$ cat src/rtl/external_interrupt_controller_pkg.sv
// Shared encodings for the external interrupt controller: FSM states,
// IO command opcodes and the bit layout of the status word.
package external_interrupt_controller_pkg;

   typedef enum logic [1:0] {
      EIC_IDLE = 2'd0,
      EIC_REQ  = 2'd1,
      EIC_SERV = 2'd2
   } eicState_t;

   localparam logic [3:0] EIC_OP_ACK  = 4'h1;
   localparam logic [3:0] EIC_OP_EOI  = 4'h2;
   localparam logic [3:0] EIC_OP_MASK = 4'h3;
   localparam logic [3:0] EIC_OP_CLRP = 4'h4;

   localparam int OPCODE_LSB     = 28;
   localparam int STAT_STATE_LSB = 30;
   localparam int STAT_ID_LSB    = 16;
   localparam int STAT_MASK_LSB  = 8;
   localparam int STAT_PEND_LSB  = 0;

endpackage

$ cat src/rtl/external_interrupt_controller_source_sync.sv
// One interrupt source: 2-FF synchroniser, edge detector and pending bit.
// A new rising edge beats a simultaneous clear so no event is lost.
module eic_source_sync #(
   parameter logic IS_EDGE = 1'b1
) (
   input  logic clk,
   input  logic rstN,
   input  logic irqRaw,
   input  logic clrPend,
   output logic pending,
   output logic pendNext
);

   logic sync1;
   logic sync2;
   logic prevLvl;
   logic rise;

   assign rise = sync2 & ~prevLvl;

   always_comb begin
      if (IS_EDGE)
         pendNext = rise | (pending & ~clrPend);
      else
         pendNext = sync2;
   end

   always_ff @(posedge clk or negedge rstN) begin
      if (!rstN) begin
         sync1   <= 1'b0;
         sync2   <= 1'b0;
         prevLvl <= 1'b0;
         pending <= 1'b0;
      end else begin
         sync1   <= irqRaw;
         sync2   <= sync1;
         prevLvl <= sync2;
         pending <= pendNext;
      end
   end

endmodule

$ cat src/rtl/external_interrupt_controller.sv
// Fixed-priority external interrupt controller: latches source requests,
// presents the lowest-index eligible one to the core and obeys IO commands.
module external_interrupt_controller
   import external_interrupt_controller_pkg::*;
#(
   parameter int                 NUM_SRC   = 2,
   parameter int                 ID_W      = 1,
   parameter logic [NUM_SRC-1:0] EDGE_MASK = 2'b11,
   parameter logic [NUM_SRC-1:0] MASK_RST  = 2'b11
) (
   input  logic               Sys_Clock,
   input  logic               Sys_Reset,
   input  logic [NUM_SRC-1:0] Irq_Src,
   input  logic               IO_EnR,
   input  logic               IO_EnW,
   input  logic [31:0]        IO_DataW,
   output logic [31:0]        IO_DataR,
   output logic               EIC_I_Req,
   output logic [ID_W-1:0]    EIC_I_Id
);

   eicState_t          state;
   logic               reqReg;
   logic [ID_W-1:0]    idReg;
   logic [31:0]        dataRReg;
   logic [NUM_SRC-1:0] maskReg;
   logic [NUM_SRC-1:0] maskNext;
   logic [NUM_SRC-1:0] pending;
   logic [NUM_SRC-1:0] pendNext;
   logic [NUM_SRC-1:0] clrVec;
   logic [NUM_SRC-1:0] eligible;
   logic [ID_W-1:0]    winner;
   logic [31:0]        statusWord;
   logic [3:0]         opcode;
   logic               cmdAck;
   logic               cmdEoi;
   logic               cmdMask;
   logic               cmdClrp;
   logic               unusedDataBits;

   assign opcode  = IO_DataW[OPCODE_LSB +: 4];
   assign cmdAck  = IO_EnW && (opcode == EIC_OP_ACK) && (state == EIC_REQ);
   assign cmdEoi  = IO_EnW && (opcode == EIC_OP_EOI) && (state == EIC_SERV);
   assign cmdMask = IO_EnW && (opcode == EIC_OP_MASK);
   assign cmdClrp = IO_EnW && (opcode == EIC_OP_CLRP);
   assign unusedDataBits = ^IO_DataW[OPCODE_LSB-1:NUM_SRC];

   assign maskNext = cmdMask ? IO_DataW[NUM_SRC-1:0] : maskReg;
   assign eligible = pending & maskReg;

   genvar gi;
   generate
      for (gi = 0; gi < NUM_SRC; gi++) begin : gSrc
         // Level sources track their line, so only edge sources take clears.
         assign clrVec[gi] = EDGE_MASK[gi] &&
                             ((cmdClrp && IO_DataW[gi]) ||
                              (cmdEoi && (idReg == ID_W'(gi))));

         eic_source_sync #(
            .IS_EDGE (EDGE_MASK[gi])
         ) uSrc (
            .clk      (Sys_Clock),
            .rstN     (Sys_Reset),
            .irqRaw   (Irq_Src[gi]),
            .clrPend  (clrVec[gi]),
            .pending  (pending[gi]),
            .pendNext (pendNext[gi])
         );
      end
   endgenerate

   always_comb begin
      winner = '0;
      for (int i = NUM_SRC - 1; i >= 0; i--) begin
         if (eligible[i])
            winner = ID_W'(i);
      end
   end

   always_comb begin
      statusWord = '0;
      statusWord[STAT_STATE_LSB +: 2]      = state;
      statusWord[STAT_ID_LSB +: ID_W]      = idReg;
      statusWord[STAT_MASK_LSB +: NUM_SRC] = maskReg;
      statusWord[STAT_PEND_LSB +: NUM_SRC] = pending;
   end

   always_ff @(posedge Sys_Clock or negedge Sys_Reset) begin
      if (!Sys_Reset) begin
         state    <= EIC_IDLE;
         reqReg   <= 1'b0;
         idReg    <= '0;
         dataRReg <= '0;
         maskReg  <= MASK_RST;
      end else begin
         if (IO_EnR)
            dataRReg <= statusWord;
         if (cmdMask)
            maskReg <= IO_DataW[NUM_SRC-1:0];

         case (state)
            EIC_IDLE: begin
               if (|eligible) begin
                  state  <= EIC_REQ;
                  idReg  <= winner;
                  reqReg <= 1'b1;
               end
            end
            EIC_REQ: begin
               // Withdraw at the same edge the request stops being valid.
               if (!maskNext[idReg] || !pendNext[idReg]) begin
                  state  <= EIC_IDLE;
                  reqReg <= 1'b0;
               end else if (cmdAck) begin
                  state  <= EIC_SERV;
                  reqReg <= 1'b0;
               end
            end
            EIC_SERV: begin
               if (cmdEoi)
                  state <= EIC_IDLE;
            end
            default: begin
               state  <= EIC_IDLE;
               reqReg <= 1'b0;
            end
         endcase
      end
   end

   assign IO_DataR  = dataRReg;
   assign EIC_I_Req = reqReg;
   assign EIC_I_Id  = idReg;

endmodule

$ cat config.mk
export PLATFORM = ihp-sg13g2
export DESIGN_NAME = external_interrupt_controller
export DESIGN_NICKNAME = d
export VERILOG_FILES = /design/src/rtl/external_interrupt_controller_pkg.sv /design/src/rtl/external_interrupt_controller_source_sync.sv /design/src/rtl/external_interrupt_controller.sv
export SDC_FILE = /design/constraint.sdc
export NUM_CORES = 1
export LEC_CHECK = 0
export BUFFER_PORTS_ARGS = -buffer_cell sg13g2_buf_2
export CAP_MARGIN = 10
export CELL_PAD_IN_SITES_DETAIL_PLACEMENT = 0
export CELL_PAD_IN_SITES_GLOBAL_PLACEMENT = 2
export CORE_MARGIN = 20
export CORE_UTILIZATION = 25
export DETAILED_ROUTE_END_ITERATION = 10
export PLACE_DENSITY_LB_ADDON = 0.1
export SLEW_MARGIN = 30
export SYNTH_ARGS = -nofsm -noshare
export SYNTH_HDL_FRONTEND = slang
export SYNTH_SLANG_ARGS = --single-unit
$ cat constraint.sdc
create_clock -name Sys_Clock -period 1.4 [get_ports Sys_Clock]
set_input_delay 0.42 -clock Sys_Clock [delete_from_list [all_inputs] [get_ports Sys_Clock]]
set_output_delay 0.42 -clock Sys_Clock [all_outputs]
set_load 0.005 [all_outputs]
Word level (Yosys, flattened, before mapping)
Index checks and enable logic that the tools add are counted.

storage, ports and cells
  bits in read-only memories = 0
  output and inout port bits = 34
  bits in registers = 21
  bits in writable memories = 0
  latch bits = 0
  memories = 0
  logic and storage cells = 72

cells by class
  bitwise gates (word level) = 13
  multipliers = 0
  mux-type cells = 16
  reductions and logical operators = 20
  add/subtract/negate cells = 0
  shifts and indexed selects = 0
  $lt $le $gt $ge = 1
  eq/ne operators = 9
  divide/modulo/power cells = 0

operator list
  operator                                                                 count
  1-bit logical AND                                                        10
  2-bit 2-to-1 mux                                                         5
  1-bit 2-to-1 mux                                                         9
  4-bit by 2-bit == test with 1-bit output, second input constant          2
  1-bit inverter                                                           6
  2-bit case mux with 3 select lines                                       1
  3-bit AND reduction                                                      2
  1-bit AND                                                                4
  4-bit by 1-bit == test with 1-bit output, second input constant          1
  4-bit by 3-bit == test with 1-bit output, second input constant          1
  2-bit inequality test, second input constant                             2
  1-bit logical OR                                                         3
  3-bit by 2-bit inequality test with 1-bit output, second input constant  1
  1-bit case mux with 3 select lines                                       1
  2-bit AND                                                                1
  2-bit by 1-bit == test with 1-bit output, second input constant          1
  2-bit == test, second input constant                                     1
  1-bit zero test                                                          2
  2-bit zero test                                                          1
  1-bit by 2-bit < comparator with 1-bit output, second input constant     1
  1-bit OR                                                                 2
  2-bit AND reduction                                                      1
  2-bit OR reduction                                                       1

Depth between registers and ports, before layout
Gate-level depths: netlist (run 1).

  depth after elaboration = 14
  depth in mapped cells = 5

By module
A second synthesis (run 1) with hierarchy kept.

second synthesis, totals
  cells, all modules = 104
  area total of the unflattened synthesis = 1796.2 um^2

by module, submodules not included
  module                         cells an instance  area an instance (um^2)  instances
  external_interrupt_controller  90                 1357.1                   1
  eic_source_sync                7                  219.5                    2

Least setup slack after synthesis (run 1)
OpenSTA, ideal clock, no wires.

  kind = input to register
  start point = in IO_DataW[28]
  end point = reg state[1]
  arrival time = 1.140 ns
  path slack = 0.132 ns
  required time = 1.272 ns
  buffers on the path = 0
  stages = 5
  cell sequence = nor2b_2 -> nand4_1 -> a221oi_1 -> a22oi_1 -> o21ai_1

between the ends
  word-level cells in the longest chain between the ends = 14
  elaborated cells on any way between the ends = 35
  classes of those cells = eq/ne (6); mux (7); bitwise (6); reduce/logical (16)

ends and longest elaborated chain
  element                                                                                         RTL line                                         text
  start, declared                                                                                 external_interrupt_controller.sv:16              input logic [31:0] IO_DataW,
  4-bit by 2-bit == test with 1-bit output                                                        external_interrupt_controller.sv:43              assign cmdEoi = IO_EnW && (opcode == EIC_OP_EOI) && (state == EIC_SERV);
  1-bit logical AND (2 in series)                                                                 external_interrupt_controller.sv:43
  1-bit logical AND                                                                               external_interrupt_controller.sv:57              (cmdEoi && (idReg == ID_W'(gi))));
  1-bit logical OR                                                                                external_interrupt_controller.sv:56              ((cmdClrp && IO_DataW[gi]) ||
  1-bit inverter                                                                                  external_interrupt_controller_source_sync.sv:23  pendNext = rise | (pending & ~clrPend);
  1-bit AND                                                                                       external_interrupt_controller_source_sync.sv:23
  1-bit OR                                                                                        external_interrupt_controller_source_sync.sv:23
  1-bit 2-to-1 mux (not written as such) (2 in series)                                            external_interrupt_controller.sv:111             if (!maskNext[idReg] || !pendNext[idReg]) begin
  1-bit zero test                                                                                 external_interrupt_controller.sv:111
  1-bit logical OR                                                                                external_interrupt_controller.sv:111
  3-bit by 2-bit inequality test with 1-bit output (no line) or 2-bit 2-to-1 mux (tied branches)  n/a
  3-bit AND reduction (no line) or 2-bit case mux with 3 select lines (tied branches)             n/a
  end signal, assigned                                                                            external_interrupt_controller.sv:112             state <= EIC_IDLE;
  end signal, assigned                                                                            external_interrupt_controller.sv:115             state <= EIC_SERV;
  end signal, assigned                                                                            external_interrupt_controller.sv:121             state <= EIC_IDLE;
  end, declared                                                                                   external_interrupt_controller.sv:22              eicState_t state;

Several ways; a longest one is shown, not always the timed one. The select of a mux whose other input is x is not followed.
A chain may end at the register's enable or synchronous reset.

Final worst setup path (run 1)
  start point = in IO_DataW[28]
  end point = reg state[0]

The elaborated chain is that of the path after synthesis.

==> tab_implementation.tex, run 1 <==
\begin{tabular}{lr}
\hline
Metric & Value \\
\hline
\multicolumn{2}{l}{\textbf{Outcome}} \\
\quad Status & complete, no violations \\
\multicolumn{2}{l}{\textbf{Critical path}} \\
\quad Cells along the critical path & buf\_2 > nor2b\_2 > nand4\_1 > a221oi\_1 > a22oi\_1 > o21ai\_1 \\
\quad CP max stage delay & 0.20 ns \\
\quad Crit path required time & 1.46 ns \\
\quad Buffering stage count on the worst path with inverters included & 1 \\
\quad Slowest CP cell & sg13g2\_a221oi\_1 \\
\quad Kind of cell adding the most delay to the critical path & compound AO/OA/AOI/OAI gates \\
\quad Crit end category & register \\
\quad Reg2reg end & state[0]\$\_DFFE\_PN0P\_ \\
\quad Worst Path Arrival & 1.25 ns \\
\quad Sort of element at the start of the critical path & primary input \\
\quad Kind of critical path & primary input to register \\
\quad Setup slack of the worst register-to-register path & 0.30 ns \\
\quad Maximum fanout count along the critical path & 3 \\
\quad Launching point of the worst reg2reg path & state[0]\$\_DFFE\_PN0P\_ \\
\quad Path depth of the worst reg2reg path & 6 \\
\multicolumn{2}{l}{\textbf{STA}} \\
\quad Pins over their fanout limit & 0 \\
\quad Slew at the pin with the worst max-slew slack & 0.216 ns \\
\quad Tmin final & 1.19 ns \\
\quad Final setup violation count & 0 \\
\quad Count of endpoints failing hold in the final timing report & 0 \\
\quad Worst-case headroom to the max-slew limit & 91.4\% \\
\quad RSZ-0062 raised after global routing & false \\
\quad Maximum clock skew at final layout & 0.00727 ns \\
\quad Part of the cycle the worst path needs & 85.0\% \\
\quad Highest Clock Rate & 0.841 GHz \\
\quad Final WS setup & 0.210 ns \\
\quad Slew Viols, Final & 0 \\
\multicolumn{2}{l}{\textbf{Clock tree}} \\
\quad Total of cells resized after clock tree synthesis & 0 \\
\quad Number of setup buffers added after CTS & 0 \\
\quad Number of buffers inserted during clock tree synthesis & 5 \\
\quad Post-CTS clock slew at the launch and capture registers of the worst setup and hold paths & 0.04 ns \\
\quad Hold-fix buffers, CTS & 0 \\
\quad CTS max path bufs & 2 \\
\quad CTS root buf & sg13g2\_buf\_4 \\
\quad Number of levels the H-tree was split into & 2 \\
\quad Worst skew pair latency & 0.19 ns \\
\quad Number of clock sinks seen by CTS & 21 \\
\quad Clock tree from TritonCTS & built \\
\multicolumn{2}{l}{\textbf{Final layout}} \\
\quad Proportion of layout cells with a drive suffix above 1 & 19.3\% \\
\quad Count of filler cells inserted in the layout & 449 \\
\quad Antenna diodes & 0 \\
\quad Commonest non-fill, non-tap cell in the layout & sg13g2\_tielo \\
\quad Syn-to-layout area delta & 18.4\% \\
\quad Leading cell types in the layout, fill and taps excluded & sg13g2\_tielo, sg13g2\_dfrbpq\_1, sg13g2\_buf\_2 \\
\quad Fin nets & 177 \\
\multicolumn{2}{l}{\textbf{Floorplanning}} \\
\quad Standard cell core area & 6710 um2 \\
\quad Effective utilization at floorplan & 26.7\% \\
\quad Horizontal die dimension & 125 um \\
\quad Num ports & 72 \\
\quad Row cnt & 21 \\
\quad Die Area & 15,500 um2 \\
\quad Die height & 125 um \\
\quad Tapcell count & 0 \\
\multicolumn{2}{l}{\textbf{Min path}} \\
\quad Hold path startpoint & gSrc[0].uSrc.sync1\$\_DFF\_PN0\_ \\
\quad Min-delay worst type & register to register \\
\quad Endpoint, Worst Hold & gSrc[0].uSrc.sync2\$\_DFF\_PN0\_ \\
\quad Cell count of the worst hold path & 0 \\
\multicolumn{2}{l}{\textbf{Yosys}} \\
\quad Number of distinct library cells after synthesis & 19 \\
\quad Cell count after synthesis & 104 \\
\quad Cell type contributing the most total cell area after synthesis & sg13g2\_dfrbpq\_1 \\
\quad Flops \& latches, synth & 21 \\
\quad Count of yosys warnings during synthesis & 1 \\
\quad Post-synth design cell area & 1790 um2 \\
\quad Top cells by area in the synthesized netlist & sg13g2\_dfrbpq\_1, sg13g2\_buf\_1, sg13g2\_mux2\_1, sg13g2\_nor2b\_1, sg13g2\_a221oi\_1 \\
\quad Yosys top cell area share & 57.4\% \\
\quad Post-synth top flop & sg13g2\_dfrbpq\_1 \\
\quad Synthesized area per cell & 17.2 um2 \\
\quad Share of the yosys chip area belonging to registers & 57.4\% \\
\multicolumn{2}{l}{\textbf{Detailed routing}} \\
\quad Post-detailed-route DRC marker count & 0 \\
\quad Remaining number of nets flagged by the antenna check after routing & 0 \\
\quad Post-detailed-route via-to-cell ratio & 5.03 \\
\quad Drt first pass iters & 4 \\
\quad Count of vias placed by the detailed router & 704 \\
\quad First DRT Iteration DRCs & 19 \\
\quad Mean routed wirelength per cell & 25.4 um \\
\quad Detailed-route wire length & 3560 um \\
\multicolumn{2}{l}{\textbf{Power}} \\
\quad Worst-case vdd ir drop & 0.00986 V \\
\quad Power density normalized to cell area & 706 nW/um2 \\
\quad Total power consumption of the routed design & 1.50 mW \\
\quad Total leakage power & 294 nW \\
\multicolumn{2}{l}{\textbf{Global routing}} \\
\quad Largest net degree at the start of global routing & 9 \\
\quad Total GRT Usage & 3.28\% \\
\quad Antenna violations before repair & 0 \\
\quad Global-route wire length before repair & 5330 um \\
\quad Overflow left after global routing & 0 \\
\quad Number of global-route vias before repair & 797 \\
\multicolumn{2}{l}{\textbf{Run}} \\
\quad Max-capacitance violation count & 0 \\
\multicolumn{2}{l}{\textbf{Place}} \\
\quad Count of buffers from port buffering & 20 \\
\quad Gp weighted congestion & 0.529 \\
\quad DP Wirelength & 2980 um \\
\quad Worst slack, placed & -0.000249 ns \\
\hline
\end{tabular}
report_power, final:
group          internal, mW  switching (mW)
clock network         0.138           0.139
registers             0.923          0.0554
logic                 0.127           0.116
total                  1.19           0.310
registers in the layout (all words and copies together) (netlist names):
| name | count |
|---|---|
| gSrc.uSrc.prevLvl | 2 |
| state | 2 |
| gSrc.uSrc.pending | 2 |
| gSrc.uSrc.sync2 | 2 |
| EIC_I_Id | 1 |
| maskReg | 2 |
| IO_DataR | 7 |
| gSrc.uSrc.sync1 | 2 |
| EIC_I_Req | 1 |
cell usage after synthesis (all sizes together), types with 2 or more instances:
cell type / number
o21ai: 6
a21oi: 2
nor2: 5
a221oi: 4
dfrbpq: 21
nor4: 2
mux2: 5
nor2b: 10
nand3b: 2
inv: 3
nand2b: 6
a22oi: 2
buf: 26
nand2: 4
and2: 3
how the worst max path moves through the flow:
stage                                end          from  cells past startpoint  slack, ns
finish              state[0]$_DFFE_PN0P_  IO_DataW[28]                      6       0.21
detailed placement  state[0]$_DFFE_PN0P_  IO_DataW[28]                      6    -0.0002
global route        state[0]$_DFFE_PN0P_  IO_DataW[28]                      6        0.1
floorplan           state[1]$_DFFE_PN0P_  IO_DataW[28]                      5       0.13
global placement    state[1]$_DFFE_PN0P_  IO_DataW[28]                      6     0.0009
CTS                 state[0]$_DFFE_PN0P_  IO_DataW[28]                      6       0.20
kinds of logic after synthesis:
family                 count (synthesis)  synth area share (%)
AND/OR/NAND/NOR                       34                  17.2
AO/OA/AOI/OAI                         14                  8.50
flip-flops                            21                  57.4
multiplexers                           5                  5.06
buffers and inverters                 29                  11.4
other                                  1                 0.405
cell type report:
cell class | count | area, um2 | area share (%)
timing repair buffer | 30 | 256 | 12.1
clock buffer | 5 | 72.6 | 3.42
clock inverter | 3 | 16.3 | 0.769
multi-input combinational | 53 | 552 | 26.0
sequential | 21 | 1030 | 48.5
inverter | 3 | 16.3 | 0.769
tie | 25 | 181 | 8.55
per-stage QoR:
| step | cell area (um2) | setup TNS, ns | cells | hold WS (ns) | util, % |
|---|---|---|---|---|---|
| after floorplan | 1970 | 0 | 128 | 0.184 | - |
| after global placement | 2030 | 0 | 132 | 0.185 | 30.3 |
| after detailed placement | 2030 | -0.000249 | 132 | 0.188 | 30.3 |
| after CTS | 2120 | 0 | 140 | 0.199 | 31.7 |
| after global routing | 2120 | 0 | 140 | 0.202 | 31.7 |
| final | 2120 | 0 | 140 | 0.197 | 31.7 |
layer usage:
| metal | global-route usage (%) | vias to the layer above | routed length [um] |
|---|---|---|---|
| Metal2 | 6.62 | 312 | 1580 |
| Metal1 | - | 387 | - |
| Metal5 | 0 | - | 0 |
| Metal4 | 0 | 0 | 39 |
| Metal3 | 6.46 | 5 | 1940 |
Note: power is estimated with default switching activity, not from simulation.
==> run 2, diff against run 1 <==
--- a/config.mk
+++ b/config.mk
@@ -5,12 +5,13 @@
 export SDC_FILE = /design/constraint.sdc
 export NUM_CORES = 1
 export LEC_CHECK = 0
+export ABC_AREA = 1
 export BUFFER_PORTS_ARGS = -buffer_cell sg13g2_buf_2
 export CAP_MARGIN = 10
 export CELL_PAD_IN_SITES_DETAIL_PLACEMENT = 0
 export CELL_PAD_IN_SITES_GLOBAL_PLACEMENT = 2
 export CORE_MARGIN = 20
-export CORE_UTILIZATION = 25
+export CORE_UTILIZATION = 24
 export DETAILED_ROUTE_END_ITERATION = 10
 export PLACE_DENSITY_LB_ADDON = 0.1
 export SLEW_MARGIN = 30
==> constraint.sdc (replaced) <==
create_clock -name Sys_Clock -period 1.2 [get_ports Sys_Clock]
set_input_delay 0.36 -clock Sys_Clock [delete_from_list [all_inputs] [get_ports Sys_Clock]]
set_output_delay 0.36 -clock Sys_Clock [all_outputs]
set_load 0.005 [all_outputs]
==> run 2 against run 1 <==
Net effect:
- critical path depth grew 7
- flip-flop and latch count did not move
- clock power rose by 15%
- final cell count increased by 11%
- clock skew is 0.0026 ns lower
- critical path type unchanged
- critical endpoint is now state[1]$_DFFE_PN0P_
- largest power group unchanged
- highest routed layer unchanged
==> tab_implementation.tex, run 2 <==
\begin{tabular}{lr}
\hline
Metric & Value \\
\hline
\multicolumn{2}{l}{\textbf{Outcome}} \\
\quad Status & complete, no violations \\
\multicolumn{2}{l}{\textbf{Clock tree}} \\
\quad Worst skew pair latency & 0.19 ns \\
\quad Clock tree from TritonCTS & built \\
\quad Number of levels the H-tree was split into & 2 \\
\quad Post-CTS clock slew at the launch and capture registers of the worst setup and hold paths & 0.05 ns \\
\quad CTS max path bufs & 2 \\
\quad CTS root buf & sg13g2\_buf\_4 \\
\quad Number of clock sinks seen by CTS & 21 \\
\quad Hold-fix buffers, CTS & 0 \\
\quad Number of buffers inserted during clock tree synthesis & 5 \\
\multicolumn{2}{l}{\textbf{Yosys}} \\
\quad Post-synth design cell area & 1790 um2 \\
\quad Count of yosys warnings during synthesis & 1 \\
\quad Cell type contributing the most total cell area after synthesis & sg13g2\_dfrbpq\_1 \\
\quad Leading cell type by number of instances after synthesis & sg13g2\_buf\_1 \\
\quad Simple logic cell fraction of the synthesized area & 20.7\% \\
\quad Synthesized area per cell & 15.5 um2 \\
\quad Post-synth top flop & sg13g2\_dfrbpq\_1 \\
\quad Fraction of the mapped netlist area in compound gates & 5.86\% \\
\quad Area share of xor/xnor cells in the synthesized design & 0\% \\
\quad Cell count after synthesis & 116 \\
\quad Number of distinct library cells after synthesis & 20 \\
\quad Flops \& latches, synth & 21 \\
\quad Multiplexer share of the synthesized area & 2.02\% \\
\quad Yosys top cell area share & 57.3\% \\
\quad Largest family of logic cells by synthesized area & simple AND/OR/NAND/NOR gates \\
\quad Commonest cells in the synthesized netlist & sg13g2\_buf\_1, sg13g2\_dfrbpq\_1, sg13g2\_nand2\_1 \\
\quad Top cells by area in the synthesized netlist & sg13g2\_dfrbpq\_1, sg13g2\_buf\_1, sg13g2\_nand2\_1, sg13g2\_nor2\_1, sg13g2\_nand3\_1 \\
\quad Share of the yosys chip area belonging to registers & 57.3\% \\
\multicolumn{2}{l}{\textbf{STA}} \\
\quad Worst-case headroom to the max-slew limit & 92.0\% \\
\quad Slew at the pin with the worst max-slew slack & 0.200 ns \\
\quad Slew Viols, Final & 0 \\
\quad Tmin final & 1.14 ns \\
\quad Count of endpoints failing hold in the final timing report & 0 \\
\quad Maximum clock skew at final layout & 0.00463 ns \\
\quad Final setup violation count & 0 \\
\quad Part of the cycle the worst path needs & 94.8\% \\
\quad RSZ-0062 raised after global routing & true \\
\quad Highest Clock Rate & 0.879 GHz \\
\quad Final TNS setup & 0 ns \\
\quad Pins over their fanout limit & 0 \\
\multicolumn{2}{l}{\textbf{Floorplanning}} \\
\quad Row cnt & 22 \\
\quad Standard cell core area & 7150 um2 \\
\quad Tapcell count & 0 \\
\quad Effective utilization at floorplan & 25.1\% \\
\quad Die Area & 16,000 um2 \\
\quad Num ports & 72 \\
\quad Horizontal die dimension & 126 um \\
\quad Die height & 126 um \\
\multicolumn{2}{l}{\textbf{Critical path}} \\
\quad Path depth of the worst reg2reg path & 10 \\
\quad Most prevalent standard cell on the critical path & sg13g2\_nand2\_1 \\
\quad Kind of cell adding the most delay to the critical path & simple AND/OR/NAND/NOR gates \\
\quad Kind of critical path & primary input to register \\
\quad Crit end category & register \\
\quad Cells along the critical path & buf\_16 > inv\_8 > nor3\_2 > buf\_2 > nand3\_1 > nand3\_1 > nand2\_1 > nand2\_1 > nand2\_2 > nand3\_1 > nand2\_1 > nand2\_1 > nand2\_1 \\
\quad Sort of element at the start of the critical path & primary input \\
\quad Crit path required time & 1.28 ns \\
\quad Worst path depth & 13 \\
\quad Buffering stage count on the worst path with inverters included & 3 \\
\quad Slowest CP cell & sg13g2\_nor3\_2 \\
\quad Worst Path Arrival & 1.22 ns \\
\quad Maximum fanout count along the critical path & 3 \\
\quad CP max stage delay & 0.12 ns \\
\multicolumn{2}{l}{\textbf{Power}} \\
\quad Worst-case vdd ir drop & 0.00369 V \\
\quad Power density normalized to cell area & 789 nW/um2 \\
\quad Total leakage power & 314 nW \\
\multicolumn{2}{l}{\textbf{Place}} \\
\quad Total cell area at the placement stage & 2060 um2 \\
\quad Gp weighted congestion & 0.508 \\
\quad Placed insts & 147 \\
\quad Count of buffers from port buffering & 20 \\
\quad DP Wirelength & 2990 um \\
\multicolumn{2}{l}{\textbf{Final layout}} \\
\quad Antenna diodes & 0 \\
\quad Final Instance Area & 2230 um2 \\
\quad Post-Layout Cell Count & 156 \\
\quad Largest register FFs & 7 \\
\quad Fin nets & 193 \\
\quad Count of filler cells inserted in the layout & 493 \\
\quad Final core utilization & 31.3\% \\
\quad Commonest non-fill, non-tap cell in the layout & sg13g2\_tielo \\
\quad Proportion of layout cells with a drive suffix above 1 & 23.1\% \\
\quad Leading cell types in the layout, fill and taps excluded & sg13g2\_tielo, sg13g2\_dfrbpq\_1, sg13g2\_buf\_2 \\
\quad Syn-to-layout area delta & 24.5\% \\
\multicolumn{2}{l}{\textbf{Min path}} \\
\quad Min-delay worst type & register to register \\
\quad Cell count of the worst hold path & 0 \\
\multicolumn{2}{l}{\textbf{Global routing}} \\
\quad Global-route wire length before repair & 5670 um \\
\quad Largest net degree at the start of global routing & 9 \\
\quad Antenna violations before repair & 0 \\
\quad Overflow left after global routing & 0 \\
\quad Number of global-route vias before repair & 846 \\
\quad Total GRT Usage & 3.46\% \\
\multicolumn{2}{l}{\textbf{Detailed routing}} \\
\quad Detailed-route wire length & 3640 um \\
\quad Post-detailed-route DRC marker count & 0 \\
\quad Post-detailed-route via-to-cell ratio & 4.78 \\
\quad Remaining number of nets flagged by the antenna check after routing & 0 \\
\quad Mean routed wirelength per cell & 23.3 um \\
\quad Drt first pass iters & 3 \\
\quad Count of vias placed by the detailed router & 745 \\
\quad First DRT Iteration DRCs & 29 \\
\multicolumn{2}{l}{\textbf{Run}} \\
\quad Max-capacitance violation count & 0 \\
\hline
\end{tabular}
==> run 2: final timing paths <==
check                                                  start                      endpoint  slack (ns)
worst max-delay path                            IO_DataW[29]          state[1]$_DFFE_PN0P_        0.06
min in group asynchronous                          Sys_Reset      IO_DataR[31]$_DFFE_PN0P_        0.40
max in group asynchronous                          Sys_Reset          maskReg[0]$_DFF_PN1_        0.59
worst min-delay path            gSrc[0].uSrc.sync1$_DFF_PN0_  gSrc[0].uSrc.sync2$_DFF_PN0_        0.20
worst max register to register          EIC_I_Id$_DFFE_PN0P_          state[1]$_DFFE_PN0P_        0.17
worst min register to register  gSrc[0].uSrc.sync1$_DFF_PN0_  gSrc[0].uSrc.sync2$_DFF_PN0_        0.20
==> run 2: layout make-up <==
cell class / count / area (um2) / share of cell area [%]
Multi-Input combinational cell: 58 / 528 / 23.6
Sequential cell: 21 / 1030 / 46.1
Tie cell: 25 / 181 / 8.12
Clock inverter: 3 / 16.3 / 0.731
Clock buffer: 5 / 72.6 / 3.25
Timing Repair Buffer: 34 / 339 / 15.2
Inverter: 10 / 67.1 / 3.01
==> run 2: cell families after synthesis <==
group	Yosys count
AOI/OAI and AO/OA	11
buffers and inverters	36
DFF	21
muxes	2
other	1
and+or+nand+nor	45
==> run 2: report_power, final <==
| group | total, mW | internal [mW] | switching (mW) |
|---|---|---|---|
| Combinational | 0.324 | 0.146 | 0.178 |
| Sequential | 1.12 | 1.07 | 0.0451 |
| Clock | 0.320 | 0.161 | 0.159 |
| Total | 1.76 | 1.38 | 0.382 |
==> run 2: stage by stage <==
stage | setup slack [ns] | hold slack, ns | power, mW
3_5_place_dp | -0.177 | 0.184 | 1.44
2_1_floorplan | 0.0441 | 0.184 | 1.29
3_3_place_gp | -0.153 | 0.184 | 1.44
5_1_grt | -0.0831 | 0.200 | 1.87
4_1_cts | 0.0359 | 0.197 | 1.77
6_report | 0.0623 | 0.196 | 1.76
==> run 2: routing by layer <==
layer,routed length (um),GRT usage [%]
Metal2,1940,8.34
Metal3,1680,5.79
Metal4,17,0
Metal5,0,0
==> run 2: repair_timing <==
action | in CTS | in global routing
resized for setup | 0 | 10
endpoints found under the setup margin | 0 | 3
setup buffers | 0 | 1
==> run 2: worst register-to-register path: stages, from the launching register on <==
cell and delay (ns):
sg13g2_dfrbpq_1 0.21, sg13g2_inv_1 0.10, sg13g2_nand3_1 0.08, sg13g2_nand3_1 0.07
sg13g2_nand2_1 0.06, sg13g2_nand2_1 0.07, sg13g2_nand2_2 0.04, sg13g2_nand3_1 0.12
sg13g2_nand2_1 0.06, sg13g2_nand2_1 0.05, sg13g2_nand2_1 0.03
==> run 3, diff against run 2 <==
--- a/config.mk
+++ b/config.mk
@@ -14,6 +14,7 @@
 export CORE_UTILIZATION = 24
 export DETAILED_ROUTE_END_ITERATION = 10
 export PLACE_DENSITY_LB_ADDON = 0.1
+export REMOVE_ABC_BUFFERS = 1
 export SLEW_MARGIN = 30
 export SYNTH_ARGS = -nofsm -noshare
 export SYNTH_HDL_FRONTEND = slang
==> run 3 against run 2 <==
Net effect:
- utilization grew 0.48 points
- sequential share of layout area decreased by 0.70 points
- sequential power about the same
- flip-flop and latch count is the same
- maximum frequency is 0.94% higher
- via count fell by 0.40%
- critical path depth unchanged
- design area rose by 1.5%
- highest routed layer is now Metal3
==> tab_implementation.tex, run 3 (synthesis results as in run 2) <==
\begin{tabular}{lr}
\hline
Metric & Value \\
\hline
\multicolumn{2}{l}{\textbf{Clock tree}} \\
\quad CTS root buf & sg13g2\_buf\_4 \\
\quad Number of clock sinks seen by CTS & 21 \\
\quad Worst skew pair latency & 0.19 ns \\
\quad Post-CTS clock slew at the launch and capture registers of the worst setup and hold paths & 0.04 ns \\
\quad Hold-fix buffers, CTS & 0 \\
\quad CTS max path bufs & 2 \\
\quad Number of buffers inserted during clock tree synthesis & 5 \\
\quad Number of levels the H-tree was split into & 2 \\
\quad Clock tree from TritonCTS & built \\
\multicolumn{2}{l}{\textbf{Critical path}} \\
\quad Slowest CP cell & sg13g2\_nor3\_2 \\
\quad Reg2reg end & state[1]\$\_DFFE\_PN0P\_ \\
\quad Worst Path Arrival & 1.20 ns \\
\quad Kind of critical path & primary input to register \\
\quad Crit end category & register \\
\quad Crit path required time & 1.27 ns \\
\quad Sort of element at the start of the critical path & primary input \\
\quad CP max stage delay & 0.10 ns \\
\quad Maximum fanout count along the critical path & 4 \\
\quad Most prevalent standard cell on the critical path & sg13g2\_nand2\_1 \\
\quad Launching point of the worst reg2reg path & EIC\_I\_Id\$\_DFFE\_PN0P\_ \\
\quad Cells along the critical path & buf\_16 > inv\_8 > nor3\_2 > nand2\_2 > nand2\_1 > o21ai\_1 > nor2\_1 > nand2\_1 > nand2\_2 > buf\_1 > buf\_1 > nand4\_1 > nand2\_1 \\
\quad Path depth of the worst reg2reg path & 10 \\
\quad Setup slack of the worst register-to-register path & 0.15 ns \\
\multicolumn{2}{l}{\textbf{Floorplanning}} \\
\quad Tapcell count & 0 \\
\quad Effective utilization at floorplan & 25.1\% \\
\quad Standard cell core area & 7150 um2 \\
\quad Row cnt & 22 \\
\quad Num ports & 72 \\
\quad Horizontal die dimension & 126 um \\
\quad Die height & 126 um \\
\quad Die Area & 16,000 um2 \\
\multicolumn{2}{l}{\textbf{Min path}} \\
\quad Min-delay worst type & register to register \\
\quad Hold path startpoint & gSrc[1].uSrc.sync1\$\_DFF\_PN0\_ \\
\quad Cell count of the worst hold path & 0 \\
\quad Endpoint, Worst Hold & gSrc[1].uSrc.sync2\$\_DFF\_PN0\_ \\
\multicolumn{2}{l}{\textbf{Power}} \\
\quad Power density normalized to cell area & 781 nW/um2 \\
\quad Share of power burned in registers & 63.2\% \\
\quad Worst-case vdd ir drop & 0.00695 V \\
\quad Net switching power of the design & 0.383 mW \\
\quad Switching power as a share of total power & 21.6\% \\
\quad Total leakage power & 310 nW \\
\quad Combinational fraction of design power & 19.0\% \\
\quad Total power consumption of the routed design & 1.77 mW \\
\quad Fraction of power consumed by the clock network & 17.9\% \\
\quad Internal power contribution & 1.39 mW \\
\multicolumn{2}{l}{\textbf{Global routing}} \\
\quad Metal4 demand-to-capacity share in global routing & 0\% \\
\quad Largest net degree at the start of global routing & 9 \\
\quad Global-route track usage on Metal2 & 8.13\% \\
\quad Total GRT Usage & 3.38\% \\
\quad Antenna violations before repair & 0 \\
\quad Global-route wire length before repair & 5640 um \\
\quad Most utilized layer in the global route result & Metal2 \\
\quad Overflow left after global routing & 0 \\
\quad Metal3 global-route usage & 5.68\% \\
\quad Number of global-route vias before repair & 840 \\
\multicolumn{2}{l}{\textbf{Final layout}} \\
\quad Syn-to-layout area delta & 26.4\% \\
\quad Post-Layout Cell Count & 159 \\
\quad Commonest non-fill, non-tap cell in the layout & sg13g2\_tielo \\
\quad Final core utilization & 31.7\% \\
\quad Largest register FFs & 7 \\
\quad Proportion of layout cells with a drive suffix above 1 & 24.5\% \\
\quad Leading cell types in the layout, fill and taps excluded & sg13g2\_tielo, sg13g2\_buf\_2, sg13g2\_dfrbpq\_1 \\
\quad Antenna diodes & 0 \\
\quad Fin nets & 196 \\
\multicolumn{2}{l}{\textbf{STA}} \\
\quad Maximum clock skew at final layout & 0.00320 ns \\
\quad Part of the cycle the worst path needs & 93.9\% \\
\quad Slew at the pin with the worst max-slew slack & 0.244 ns \\
\quad Highest Clock Rate & 0.887 GHz \\
\quad Pins over their fanout limit & 0 \\
\quad Final WS setup & 0.0729 ns \\
\quad Slew Viols, Final & 0 \\
\quad Count of endpoints failing hold in the final timing report & 0 \\
\quad RSZ-0062 raised after global routing & true \\
\quad Tmin final & 1.13 ns \\
\quad Worst-case headroom to the max-slew limit & 90.3\% \\
\quad Final setup violation count & 0 \\
\multicolumn{2}{l}{\textbf{Detailed routing}} \\
\quad Detailed-route wire length & 3600 um \\
\quad Remaining number of nets flagged by the antenna check after routing & 0 \\
\quad Drt first pass iters & 2 \\
\quad First DRT Iteration DRCs & 31 \\
\quad Count of vias placed by the detailed router & 742 \\
\quad Post-detailed-route via-to-cell ratio & 4.67 \\
\quad Mean routed wirelength per cell & 22.6 um \\
\quad Post-detailed-route DRC marker count & 0 \\
\multicolumn{2}{l}{\textbf{Place}} \\
\quad Count of buffers from port buffering & 20 \\
\quad Gp weighted congestion & 0.536 \\
\quad Placed insts & 148 \\
\quad Worst slack, placed & -0.147 ns \\
\quad DP Wirelength & 2980 um \\
\multicolumn{2}{l}{\textbf{Outcome}} \\
\quad Status & complete, no violations \\
\multicolumn{2}{l}{\textbf{Run}} \\
\quad Max-capacitance violation count & 0 \\
\hline
\end{tabular}
==> run 3: changes by cell type in the layout (fill, tap and decap cells not counted), sizes merged <==
cell,previous run,this run
buf,39,42
==> run 3: metal layers <==
| metal | vias to the layer above | wire length [um] |
|---|---|---|
| Metal5 | - | 0 |
| Metal4 | 0 | 0 |
| Metal3 | 0 | 1620 |
| Metal2 | 321 | 1970 |
| Metal1 | 421 | - |
==> run 3: stage by stage <==
step	setup TNS, ns	cell area, um2	hold slack, ns
floorplan	0	1780	0.184
CTS	0	2160	0.198
global placement	-0.429	2070	0.185
detailed placement	-0.422	2070	0.186
finish	0	2270	0.195
global route	-0.0657	2270	0.199
==> run 3: layout make-up <==
| type | count | area [um2] |
|---|---|---|
| timing repair buffer | 37 | 363 |
| inverter | 10 | 67.1 |
| sequential | 21 | 1030 |
| fill | 503 | 4880 |
| multi-input combinational | 58 | 539 |
| tie | 25 | 181 |
| clock buffer | 5 | 72.6 |
| clock inverter | 3 | 16.3 |
==> run 3: worst max path at each step <==
| stage | to | slack, ns | from |
|---|---|---|---|
| floorplan | state[1]$_DFFE_PN0P_ | 0.04 | IO_DataW[30] |
| global placement | EIC_I_Req$_DFFE_PN0P_ | -0.15 | IO_DataW[30] |
| detailed placement | EIC_I_Req$_DFFE_PN0P_ | -0.15 | IO_DataW[30] |
| CTS | EIC_I_Req$_DFFE_PN0P_ | 0.06 | IO_DataW[30] |
| global route | EIC_I_Req$_DFFE_PN0P_ | -0.04 | IO_DataW[29] |
| finish | state[1]$_DFFE_PN0P_ | 0.07 | IO_DataW[29] |
==> run 3: timing repair <==
action / CTS / global route
gates resized for setup: 0 / 12
setup buffers: 0 / 3
setup endpoints to repair: 0 / 3
==> run 3: critical path, delay by kind of cell <==
| family | cells | cell delay, ns |
|---|---|---|
| compound gates | 1 | 0.06 |
| buf+inv | 4 | 0.21 |
| simple gates | 8 | 0.59 |
==> run 3: power groups by stage <==
stage / clock (mW) / sequential, mW / combinational, mW
2_1_floorplan: 0 / 1.12 / 0.151
3_3_place_gp: 0 / 1.13 / 0.309
3_5_place_dp: 0 / 1.13 / 0.311
4_1_cts: 0.326 / 1.12 / 0.312
5_1_grt: 0.356 / 1.13 / 0.390
6_report: 0.316 / 1.12 / 0.336
